File: src/rtl/garduino_pio_pkg.sv
// Shared constants and bus payload type for the Garduino input PIO blocks.
`timescale 1ns/1ps
package garduino_pio_pkg;

    localparam int unsigned BUS_W  = 32;
    localparam int unsigned ADDR_W = 2;

    localparam logic [ADDR_W-1:0] ADDR_DATA    = 2'd0;
    localparam logic [ADDR_W-1:0] ADDR_RSVD    = 2'd1;
    localparam logic [ADDR_W-1:0] ADDR_IRQMASK = 2'd2;
    localparam logic [ADDR_W-1:0] ADDR_EDGECAP = 2'd3;

    localparam int unsigned EDGE_RISE = 0;
    localparam int unsigned EDGE_FALL = 1;
    localparam int unsigned EDGE_ANY  = 2;

    // Decoded Avalon-MM slave access for one cycle
    typedef struct packed {
        logic [ADDR_W-1:0] address;
        logic              wr;
        logic              rd;
        logic [BUS_W-1:0]  wdata;
    } avs_req_t;

endpackage

File: src/rtl/garduino_debounce.sv
// Single-bit debouncer: accepts a synchronized level only after it has
// differed from the accepted level for DEB_CYCLES consecutive cycles.
`timescale 1ns/1ps
module garduino_debounce #(
    parameter int unsigned DEB_CYCLES = 50000,
    parameter int unsigned CNT_W      = 16
) (
    input  logic clk,
    input  logic reset_n,
    input  logic din_sync,
    output logic stable
);

    localparam logic [CNT_W-1:0] CNT_LAST = CNT_W'(DEB_CYCLES - 1);

    logic [CNT_W-1:0] cnt;

    // Counter only runs while the input disagrees with the accepted level
    always_ff @(posedge clk or negedge reset_n) begin
        if (!reset_n) begin
            cnt    <= '0;
            stable <= 1'b0;
        end else if (din_sync == stable) begin
            cnt <= '0;
        end else if (cnt == CNT_LAST) begin
            stable <= din_sync;
            cnt    <= '0;
        end else begin
            cnt <= cnt + CNT_W'(1);
        end
    end

endmodule

File: src/rtl/garduino_limit_switch_pio.sv
// Avalon-MM input PIO for curtain limit switches: synchronize, debounce,
// capture edges and raise a level interrupt on unmasked captured edges.
`timescale 1ns/1ps
module garduino_limit_switch_pio
    import garduino_pio_pkg::*;
#(
    parameter int unsigned WIDTH      = 3,
    parameter int unsigned DEB_CYCLES = 50000,
    parameter int unsigned EDGE_TYPE  = EDGE_ANY,
    parameter int unsigned CNT_W      = 16
) (
    input  logic             clk,
    input  logic             reset_n,
    input  logic [1:0]       address,
    input  logic             chipselect,
    input  logic             read_n,
    input  logic             write_n,
    input  logic [31:0]      writedata,
    output logic [31:0]      readdata,
    input  logic [WIDTH-1:0] in_port,
    output logic             irq
);

    logic [WIDTH-1:0] s1;
    logic [WIDTH-1:0] s2;
    logic [WIDTH-1:0] stable;
    logic [WIDTH-1:0] stable_d;
    logic [WIDTH-1:0] edge_pulse;
    logic [WIDTH-1:0] w1c_c;
    logic [WIDTH-1:0] irqmask;
    logic [WIDTH-1:0] edgecap;
    logic [BUS_W-1:0] rdata_c;
    avs_req_t         req;

    always_comb begin
        req.address = address;
        req.wr      = chipselect & ~write_n;
        req.rd      = chipselect & ~read_n;
        req.wdata   = writedata;
    end

    // Two-flop synchronizer for the asynchronous switch pins
    always_ff @(posedge clk or negedge reset_n) begin
        if (!reset_n) begin
            s1 <= '0;
            s2 <= '0;
        end else begin
            s1 <= in_port;
            s2 <= s1;
        end
    end

    for (genvar i = 0; i < WIDTH; i++) begin : g_deb
        garduino_debounce #(
            .DEB_CYCLES (DEB_CYCLES),
            .CNT_W      (CNT_W)
        ) u_deb (
            .clk      (clk),
            .reset_n  (reset_n),
            .din_sync (s2[i]),
            .stable   (stable[i])
        );
    end

    always_comb begin
        edge_pulse = '0;
        case (EDGE_TYPE)
            EDGE_RISE: edge_pulse = stable & ~stable_d;
            EDGE_FALL: edge_pulse = ~stable & stable_d;
            default:   edge_pulse = stable ^ stable_d;
        endcase
    end

    always_comb begin
        w1c_c = '0;
        if (req.wr && (req.address == ADDR_EDGECAP)) begin
            w1c_c = req.wdata[WIDTH-1:0];
        end
    end

    always_comb begin
        rdata_c = '0;
        case (req.address)
            ADDR_DATA:    rdata_c = BUS_W'(stable);
            ADDR_IRQMASK: rdata_c = BUS_W'(irqmask);
            ADDR_EDGECAP: rdata_c = BUS_W'(edgecap);
            default:      rdata_c = '0;
        endcase
    end

    // Edge set takes priority over a same-cycle W1C of that bit
    always_ff @(posedge clk or negedge reset_n) begin
        if (!reset_n) begin
            stable_d <= '0;
            irqmask  <= '0;
            edgecap  <= '0;
            readdata <= '0;
            irq      <= 1'b0;
        end else begin
            stable_d <= stable;
            edgecap  <= (edgecap & ~w1c_c) | edge_pulse;
            irq      <= |(edgecap & irqmask);
            if (req.wr && (req.address == ADDR_IRQMASK)) begin
                irqmask <= req.wdata[WIDTH-1:0];
            end
            if (req.rd) begin
                readdata <= rdata_c;
            end
        end
    end

    if (WIDTH < BUS_W) begin : g_unused
        logic unused_wdata;
        assign unused_wdata = ^req.wdata[BUS_W-1:WIDTH];
    end

endmodule
File: config.mk
export PLATFORM = asap7
export DESIGN_NAME = garduino_limit_switch_pio
export DESIGN_NICKNAME = d
export VERILOG_FILES = /design/src/rtl/garduino_pio_pkg.sv /design/src/rtl/garduino_debounce.sv /design/src/rtl/garduino_limit_switch_pio.sv
export SDC_FILE = /design/constraint.sdc
export NUM_CORES = 1
export LEC_CHECK = 0
export CAP_MARGIN = 20
export CORE_AREA = 1.2 1.2 11.2 11.4
export CORNER = BC
export DETAILED_ROUTE_END_ITERATION = 10
export DIE_AREA = 0 0 12.4 12.6
export DONT_BUFFER_PORTS = 1
export PLACE_DENSITY_LB_ADDON = 0.25
export RECOVER_POWER = 50
export SLEW_MARGIN = 10
export SYNTH_ARGS = -nofsm -noshare
export SYNTH_HDL_FRONTEND = slang
export SYNTH_SLANG_ARGS = --single-unit
File: constraint.sdc
# times in ps, capacitances in fF
create_clock -name clk -period 470 [get_ports clk]
set_input_delay 47 -clock clk [delete_from_list [all_inputs] [get_ports clk]]
set_output_delay 47 -clock clk [all_outputs]
set_load 0.5 [all_outputs]
# Word-level counts from Yosys, hierarchy flattened
# Cells that the tools add are included.
# word_totals
ff_bits	99
in_bits	42
output_inout_bits	33
# op_classes
n_addsub	3
n_eq_ne	8
n_mux	8
bitwise	12
n_reduce_logical	7
# ops
op	n
2-to-1 mux 16 bit	6
adder 16 x 1 -> 16 bit, second input constant	3
== test 16 bit, second input constant	3
case mux 3 bit (3 select lines)	1
bitwise AND 3 bit	2
AND reduction 2 bit	3
inverter 1 bit	5
== test 2 bit, second input constant	2
== test 1 bit	3
2-to-1 mux 3 bit	1
inverter 3 bit	1
OR 3 bit	1
OR reduction 3 bit	1
bitwise XOR 3 bit	1
bitwise AND 1 bit	2
logical AND 1 bit	2
zero test 2 bit	1

# Longest topological paths before layout
# Gate-level depths: netlist of run 1.
# logic_depth
word_depth	7
ltp_mapped	6
mapped_depth_nobuf	4

# Hierarchy
# From an unflattened synthesis of run 1, not the netlist that was laid out.
# hier_totals
cells_unflattened	353
area_unflattened_um2	53.304
# modules_own_cells
mod	instances	cells_each	area_per_inst_um2	seq_area_each_um2
garduino_debounce	3	82	12.772	6.444
garduino_limit_switch_pio	1	107	14.988	7.203

# Worst setup path before layout of run 1
# No wires, ideal clock.
# synth_timing
path_kind	reg-to-reg
from	register g_deb[1].u_deb.cnt[0]
to	register g_deb[1].u_deb.cnt[11]
t_arrival_ps	177.1
t_required_ps	455.4
setup_slack_ps	278.3
stages_incl_launch_ff	6
cell_sequence	DFFASRHQNx1 > OR5x1 > BUFx6f > OR4x1 > XOR2x2 > AND2x2
# synth_via
elab_chain_len	3
elab_cells_between_ends	4
classes_between	1 x add/sub; 1 x eq/ne; 2 x mux
# synth_rtl
element	line	rtl
start, declared	garduino_debounce.sv:16	logic [CNT_W-1:0] cnt;
start signal, assigned	garduino_debounce.sv:29	cnt <= cnt + CNT_W'(1);
adder 16 x 1 -> 16 bit or == test 16 bit (tied branches)	garduino_debounce.sv:29, garduino_debounce.sv:25	
2-to-1 mux 16 bit *	garduino_debounce.sv:25	end else if (cnt == CNT_LAST) begin
2-to-1 mux 16 bit *	garduino_debounce.sv:23	end else if (din_sync == stable) begin
# Every way passes the cells marked *; elsewhere a longest branch is shown, timed or not.
# A chain may end at the register's enable or synchronous reset.

# Final worst setup path of run 1
# layout_timing
from	register g_deb[1].u_deb.cnt[0]
to	register g_deb[1].u_deb.cnt[13]
# Same word-level chain as after synthesis.

==> reports/metrics.cfg, run 1 <==
[synthesis]
yosysSeqAreaShare_pct = 51.3
syn_avg_cell_area_um2 = 0.153
synthCells = 339
syn_area_um2 = 51.7
synth_seq_cells = 70
ys_warn_count = 1
synth.distinct_cells = 29

[layout]
design_area_um2 = 57.5
drive_gt1_share_pct = 20.8
nNetsFinal = 462
area_growth_pct = 11.2
final_cell_mix = DFFASRHQNx1 (70), TIEHIx1 (70), NAND2x1 (30)
n_antenna_cell = 0

[setup_path]
r2r_start = g_deb[1].u_deb.cnt[0]
path_class = reg2reg
arrival_ps = 248
crit_path_max_incr_delay_ps = 58
reg2regPathDepth = 4
cp_max_fo = 9
reg2reg_slack_ps = 255
startpoint_type = flip-flop
path_cells = OR5x1 -> OR3x1 -> OAI21x1 -> OA211x2
crit_family = simple AND/OR/NAND/NOR gates
r2r-end = g_deb[1].u_deb.cnt[13]
end_kind = flip-flop
cpMaxStageDelayCell = OR5x1
required_ps = 502
crit_buf_inv = 0

[drt]
wl_per_cell_um = 1.59
drt_iter0_drc = 152
m4WireLength_um = 72
dr.pass1.iters = 4
postRouteAntennaNets = 0
vias = 3164
dr_wl_m3_um = 387
routed_wl_um = 794
viasPerCell = 6.35
wl_m2_um = 302
drc_errors = 0

[floorplan]
die_x_um = 12.4
initial_utilization_pct = 52.1
die_y_um = 12.6
row_count = 37
die-area_um2 = 156
core-area_um2 = 99.3
io_pins = 75

[clock_tree]
post_cts_resized = 0
cts_tree = built
clk_path_buf_depth = 2
cts.sinks = 70
cts_made_buffers = 9
clk_pin_slew_ps = 26
root_buffer = BUFx2
worstSkewPairLatency_ps = 46
cts_max_level = 3
post-cts-setup-buffers = 0

[worst_hold_path]
holdCritStartpoint = writedata[0]
hp-class = in2reg
worstHoldPathCells = 2
min_to = edgecap[0]

[sta]
fin_crit_sh_pct = 45.8
tightest_slew_ps = 230
maxSlewViolCount = 0
min_period_ps = 215
final.setup_skew_ps = 4.12
tns_ps = 0
rsz0062_at_grt = no
worst_slack_ps = 255
fmax_ghz = 4.64
finalHoldViolations = 0
maxSlewHeadroom_pct = 28.1
setup-violations-final = 0

[place]
dpl.hpwl_um = 564
gp_congestion = 0.522
place_area_um2 = 55.3
post-place-ws_ps = 262
io_buffer_count = 0

[global_route]
grt_max_degree = 71
track_usage_pct = 6.50
grt-ovfl-total = 0
grt_pass1_vias = 2967
grt_pass1_wl_mm = 1.35

[pwr]
p_per_area_mw_per_mm2 = 6040
total_power_uw = 347
peakVddDrop_mv = 1.75
p_leak_uw = 0.0234

[outcome]
status = complete, no violations

[job]
drv_cap = 0

==> state kept, by name, summed over array words and instances, names as in the netlist <==
signal	count
edgecap	3
g_deb.u_deb.cnt	48
g_deb.u_deb.stable	3
irq	1
irqmask	3
readdata	3
s1	3
s2	3
stable_d	3
==> worst max-delay path by stage <==
stage	start	to	cells past startpoint
2_1_floorplan	g_deb[1].u_deb.cnt[0]	g_deb[1].u_deb.cnt[11]	5
6_report	g_deb[1].u_deb.cnt[0]	g_deb[1].u_deb.cnt[13]	4
4_1_cts	g_deb[1].u_deb.cnt[0]	g_deb[1].u_deb.cnt[13]	4
3_3_place_gp	g_deb[1].u_deb.cnt[0]	g_deb[1].u_deb.cnt[14]	4
3_5_place_dp	g_deb[1].u_deb.cnt[0]	g_deb[1].u_deb.cnt[14]	4
5_1_grt	g_deb[1].u_deb.cnt[0]	g_deb[1].u_deb.cnt[14]	4
==> per-layer routing <==
metal / part of all wire [%] / GRT usage (%)
M7: 0 / 0
M6: 0 / 0
M5: 4.0 / 2.60
M4: 9.1 / 2.27
M3: 49 / 12.5
M2: 38 / 14.8
==> area by class of cell <==
type                            instances  area (um2)
Fill cell                             546        41.7
Sequential cell                        70        26.5
Multi-Input combinational cell        202        21.0
Tie cell                               99        4.33
Tap cell                               74        2.16
Clock buffer                           13        1.37
Inverter                               28        1.22
Timing Repair Buffer                   10       0.729
Clock inverter                          2       0.160
==> through the flow <==
stage / cells / hold WS [ps] / util [%]
detailed placement: 473 / 31.7 / 55.7
CTS: 495 / 0.476 / 57.7
finish: 498 / 4.13 / 57.9
floorplan: 436 / 30.1 / -
global placement: 473 / 31.0 / 55.7
global route: 498 / 0.966 / 57.9
==> timing repair <==
item | 4_1_cts | 5_1_grt
endpoints found under the setup margin | 0 | 0
hold buffers | 7 | 3
hold endpoints to repair | 73 | 3
==> cells in the mapped netlist, drive strengths merged <==
cell type  number  area share, %
OA222           1           0.34
AO21            7            1.2
TIELO           1          0.085
AND2           16            2.7
NOR2            1           0.17
AND4            1           0.20
DFFASRHQN      70             51
OA21            9            1.8
BUF            37            5.6
OR4            21            4.2
INV            28            2.4
XOR2            9            2.8
OR5            10            2.3
OR2            10            1.7
AOI21           5            1.1
OA31            2           0.85
OA211           8            1.8
OR3            17            2.9
NOR3            3           0.93
XNOR2           6            1.9
NAND2          30            5.1
TIEHI           1          0.085
OAI21          17            3.8
AND3           29            4.9
==> cell families (layout without fill, tap and decap cells) <==
family,after synthesis,in the layout,synth area share [%]
other cells,2,99,0.169
simple gates,138,138,25.1
xor+xnor,15,15,4.65
flops,70,70,51.3
compound gates,49,49,10.9
buf+inv,65,53,7.92
==> worst register-to-register path: cells and delay by family, from the launching register on <==
kind	cells	stage delay [ps]
AOI/OAI and AO/OA	2	38
DFF	1	57
and+or+nand+nor	2	106
==> power breakdown <==
part	internal [uW]	total (uW)	switching [uW]
Clock	68.8	147	78.5
Sequential	151	161	9.29
Combinational	17.8	39.6	21.7
Note: power is estimated with default switching activity, not from simulation.
==> run 2, diff against run 1 <==
==> constraint.sdc (replaced) <==
# times in ps, capacitances in fF
create_clock -name clk -period 220 [get_ports clk]
set_input_delay 22 -clock clk [delete_from_list [all_inputs] [get_ports clk]]
set_output_delay 22 -clock clk [all_outputs]
set_load 0.5 [all_outputs]
==> reports/metrics.cfg, run 2 (same netlist as run 1, synthesis figures left out) <==
[setup_path]
end_kind = flip-flop
arrival_ps = 235
cp_max_fo = 10
reg2regPathDepth = 4
required_ps = 254
path_class = reg2reg
startpoint_type = flip-flop

[sta]
tns_ps = 0
tightest_slew_ps = 229
fmax_ghz = 4.98
min_period_ps = 201
fin_crit_sh_pct = 91.4
finalHoldViolations = 0
setup-violations-final = 0
maxSlewViolCount = 0
maxSlewHeadroom_pct = 28.5
rsz0062_at_grt = no
final.setup_skew_ps = 3.86

[place]
dpl.hpwl_um = 574
gp_congestion = 0.514
io_buffer_count = 0

[global_route]
track_usage_pct = 6.83
grt_max_degree = 71
grt_pass1_wl_mm = 1.42
grt-ovfl-total = 0
grt_pass1_vias = 3282

[job]
drv_cap = 0

[drt]
drt_iter0_drc = 99
dr.pass1.iters = 4
postRouteAntennaNets = 0
wl_m2_um = 299
viasPerCell = 6.28
drc_errors = 0
m4WireLength_um = 73
dr_wl_m3_um = 424
vias = 3297
routed_wl_um = 828
wl_per_cell_um = 1.58

[pwr]
peakVddDrop_mv = 4.53
p_per_area_mw_per_mm2 = 12800
total_power_uw = 765
power.switching_uw = 239
power.internal_uw = 526
p_comb_share_pct = 13.7
clkPwrFrac_pct = 41.8
p_leak_uw = 0.0250
p_seq_share_pct = 44.5
switching_share_pct = 31.2

[floorplan]
row_count = 37
die-area_um2 = 156
die_x_um = 12.4
initial_utilization_pct = 52.1
die_y_um = 12.6
io_pins = 75
core-area_um2 = 99.3

[clock_tree]
post-cts-setup-buffers = 0
cts_tree = built
cts.sinks = 70
cts_max_level = 3
cts_made_buffers = 9
clk_path_buf_depth = 2
worstSkewPairLatency_ps = 47
clk_pin_slew_ps = 25
root_buffer = BUFx2

[layout]
regArea_um2 = 26.5
largest_reg_flops = 48
nFillCells = 507
multi_input_area_um2 = 21.0
n_antenna_cell = 0
drive_gt1_share_pct = 25.5
area_growth_pct = 15.1
nNetsFinal = 488
final_core_utilization_pct = 60.0
largest-register = g_deb.u_deb.cnt
final_cell_mix = DFFASRHQNx1 (70), TIEHIx1 (70), BUFx2 (41)

[outcome]
status = complete, no violations

[worst_hold_path]
worstHoldPathCells = 4
hp-class = in2reg

run 2: cell types whose count changed in the layout (fill, tap and decap cells not counted):
cell,previous run,this run
BUFx3,0,6
BUFx2,20,41
INVx3,1,2
INVx4,1,0
run 2: final cells by class:
| type | instances | share of cell area, % |
|---|---|---|
| inverter | 28 | 2.06 |
| tap | 74 | 3.62 |
| timing repair buffer | 36 | 4.55 |
| sequential | 70 | 44.6 |
| tie | 99 | 7.27 |
| multi-input combinational | 202 | 35.3 |
| clock buffer | 14 | 2.42 |
| clock inverter | 2 | 0.245 |
run 2: repair_timing:
action,4_1_cts,5_1_grt
hold buffers,30,0
resized for setup,0,0
endpoints found under the hold margin,82,0
run 2: power by group through the flow:
stage / clock network [uW] / registers (uW) / logic [uW]
floorplan: 0 / 350 / 78.8
global placement: 0 / 350 / 75.8
detailed placement: 0 / 350 / 76.5
CTS: 322 / 341 / 104
global route: 337 / 342 / 112
finish: 320 / 341 / 105
run 2: worst paths after layout:
| check | start | end | slack, ps |
|---|---|---|---|
| worst max-delay path | g_deb[2].u_deb.cnt[1] | g_deb[2].u_deb.cnt[10] | 19 |
| worst min-delay path | writedata[0] | edgecap[0] | 3 |
| worst max register to register | g_deb[2].u_deb.cnt[1] | g_deb[2].u_deb.cnt[10] | 19 |
| worst min register to register | s1[0] | s2[0] | 29 |
| max in group asynchronous | reset_n | g_deb[0].u_deb.cnt[14] | 157 |
| min in group asynchronous | reset_n | g_deb[2].u_deb.cnt[13] | 17 |
run 2: per-stage QoR:
step / hold slack, ps / instance area (um2) / instances / worst slack [ps]
floorplan: 5.10 / 56.0 / 436 / 28.3
global placement: 8.84 / 55.8 / 479 / 25.5
detailed placement: 8.07 / 55.8 / 479 / 24.9
CTS: 1.69 / 59.6 / 525 / 19.6
global route: 0.130 / 59.6 / 525 / 11.7
finish: 3.38 / 59.6 / 525 / 19.0
run 2: worst max-delay path, cell delays in order (launching register included):
cell and delay, ps:
DFFASRHQNx1 58, OR5x1 57, OR5x1 42, NAND2x1 10, AND3x1 18
run 2: routing by layer:
layer	global-route usage [%]	vias to the layer above	share of wire [%]
M1	-	1253	-
M2	14.6	1838	36
M3	13.7	168	51
M4	2.24	38	8.8
M5	2.98	0	3.6
M6	0	0	0
M7	0	-	0
==> run 3, diff against run 2 <==
--- a/config.mk
+++ b/config.mk
@@ -6,14 +6,15 @@
 export NUM_CORES = 1
 export LEC_CHECK = 0
 export CAP_MARGIN = 20
-export CORE_AREA = 1.2 1.2 11.2 11.4
+export CORE_AREA = 1.2 1.2 11.4 11.6
 export CORNER = BC
 export DETAILED_ROUTE_END_ITERATION = 10
-export DIE_AREA = 0 0 12.4 12.6
+export DIE_AREA = 0 0 12.6 12.8
 export DONT_BUFFER_PORTS = 1
 export PLACE_DENSITY_LB_ADDON = 0.25
 export RECOVER_POWER = 50
-export SLEW_MARGIN = 10
 export SYNTH_ARGS = -nofsm -noshare
 export SYNTH_HDL_FRONTEND = slang
+export SYNTH_HIERARCHICAL = 1
+export SYNTH_MINIMUM_KEEP_SIZE = 0
 export SYNTH_SLANG_ARGS = --single-unit
==> reports/metrics.cfg, run 3 <==
[setup_path]
cp_max_fo = 10
cpMaxStageDelayCell = OR5x1
crit_buf_inv = 0
startpoint_type = flip-flop
path_cells = OR5x1 -> OR4x2 -> OAI21x1 -> OA211x2
end_kind = flip-flop
crit_family = simple AND/OR/NAND/NOR gates
required_ps = 252
path_class = reg2reg
arrival_ps = 233
crit_path_max_incr_delay_ps = 57

[pwr]
total_power_uw = 811
peakVddDrop_mv = 4.60
p_per_area_mw_per_mm2 = 13100
p_leak_uw = 0.0283

[job]
drv_cap = 0

[floorplan]
initial_utilization_pct = 52.6
row_count = 37
die-area_um2 = 161
die_y_um = 12.8
core-area_um2 = 101
io_pins = 75
die_x_um = 12.6

[global_route]
grt-ovfl-total = 0
grt_pass1_vias = 3216
grt_max_degree = 71
track_usage_pct = 6.58
grt_pass1_wl_mm = 1.42

[clock_tree]
post_cts_resized = 0
cts.sinks = 70
cts-hold-fix-buffers = 26
post-cts-setup-buffers = 0
clk_path_buf_depth = 2
clk_pin_slew_ps = 25
cts_tree = built
root_buffer = BUFx2
cts_made_buffers = 9
cts_max_level = 3
worstSkewPairLatency_ps = 45

[synthesis]
yosysSeqAreaShare_pct = 49.8
syn_area_um2 = 53.3
synth-async-reset-ratio_pct = 100
ys_warn_count = 35
synth_top_area_cell = DFFASRHQNx1
synth_area_leaders = DFFASRHQNx1 (50%), AND3x1 (5.4%), NAND2x1 (4.6%), BUFx2 (4.4%), OAI21x1 (3.9%)
synth_common_cells = DFFASRHQNx1 (70), INVx1 (36), AND3x1 (33)
synthCells = 353
yosysMostFrequentCell = DFFASRHQNx1
synth-main-ff-cell = DFFASRHQNx1
syn_avg_cell_area_um2 = 0.151
synth.distinct_cells = 33
synth_top_cell_area_share_pct = 49.8
synth_seq_cells = 70

[layout]
nFillCells = 537
design_area_um2 = 61.9
largest_reg_flops = 48
regArea_um2 = 26.5
n_antenna_cell = 0
final_cell_mix = DFFASRHQNx1 (70), TIEHIx1 (70), BUFx2 (39)
area_growth_pct = 16.2
largest-register = g_deb.u_deb/cnt
drive_gt1_share_pct = 29.3
nNetsFinal = 508
final_core_utilization_pct = 61.1
multi_input_area_um2 = 22.0

[place]
gp_congestion = 0.486
place_area_um2 = 58.0
dpl.hpwl_um = 607
io_buffer_count = 0

[sta]
setup-violations-final = 0
tns_ps = 0
finalHoldViolations = 0
fin_crit_sh_pct = 91.4
rsz0062_at_grt = no
final.setup_skew_ps = 3.85
maxSlewHeadroom_pct = 24.5
maxSlewViolCount = 0
fmax_ghz = 4.97
min_period_ps = 201
tightest_slew_ps = 242

[drt]
postRouteAntennaNets = 0
vias = 3343
drt_iter0_drc = 96
dr.pass1.iters = 3
wl_per_cell_um = 1.54
viasPerCell = 6.13
drc_errors = 0
routed_wl_um = 841

[worst_hold_path]
hp-class = in2reg

[outcome]
status = complete, no violations

run 3: kinds of logic (layout without fill, tap and decap cells):
kind of cell / Yosys count / after routing / share of synthesized area, %
compound gates: 46 / 46 / 10.7
flops: 70 / 70 / 49.8
buf+inv: 73 / 97 / 8.62
other cells: 5 / 99 / 0.410
xor+xnor: 12 / 12 / 3.61
simple gates: 147 / 147 / 26.8
run 3: final timing paths:
| kind | start | to | slack, ps | cells past startpoint |
|---|---|---|---|---|
| max in group asynchronous | reset_n | g_deb[0].u_deb/cnt[12] | 149 | 1 |
| hold reg to reg | s1[2] | s2[2] | 29 | 1 |
| setup / recovery | g_deb[1].u_deb/cnt[4] | g_deb[1].u_deb/cnt[14] | 19 | 4 |
| hold / removal | writedata[2] | edgecap[2] | 3 | 3 |
| min in group asynchronous | reset_n | g_deb[2].u_deb/cnt[9] | 13 | 1 |
| setup reg to reg | g_deb[1].u_deb/cnt[4] | g_deb[1].u_deb/cnt[14] | 19 | 4 |
run 3: final cells by class:
class | instances | share of cell area, %
flip-flops and latches | 70 | 42.8
well taps | 74 | 3.48
repair buffers | 44 | 5.53
inverters | 37 | 2.71
multi-input cells | 205 | 35.5
clock inverters | 1 | 0.118
clock buffers | 15 | 2.87
tie cells | 99 | 6.99
run 3: through the flow:
stage                     hold slack [ps]  cells  setup slack (ps)
after global placement               12.1    500              26.6
after detailed placement             10.9    500              26.3
after global routing               0.0178    545              16.1
final                                2.99    545              18.8
after CTS                          0.0789    542              21.7
after floorplan                      5.10    447              31.8
run 3: where the power goes:
part / internal [uW] / switching [uW] / total, uW
registers: 323 / 11.6 / 335
clock network: 195 / 164 / 359
logic: 52.4 / 65.1 / 118
total: 570 / 241 / 811
run 3: worst register-to-register path: cells and delay by family, from the launching register on:
family / cells / stage delay (ps)
DFF: 1 / 53
AOI/OAI and AO/OA: 2 / 31
and+or+nand+nor: 2 / 104
run 3: metal layers:
| metal | up-vias | wire length [um] | track usage, % |
|---|---|---|---|
| M5 | 0 | 34 | 2.81 |
| M2 | 1854 | 334 | 14.6 |
| M3 | 150 | 421 | 13.2 |
| M6 | 0 | 0 | 0 |
| M1 | 1306 | - | - |
| M4 | 33 | 51 | 1.60 |
| M7 | - | 0 | 0 |
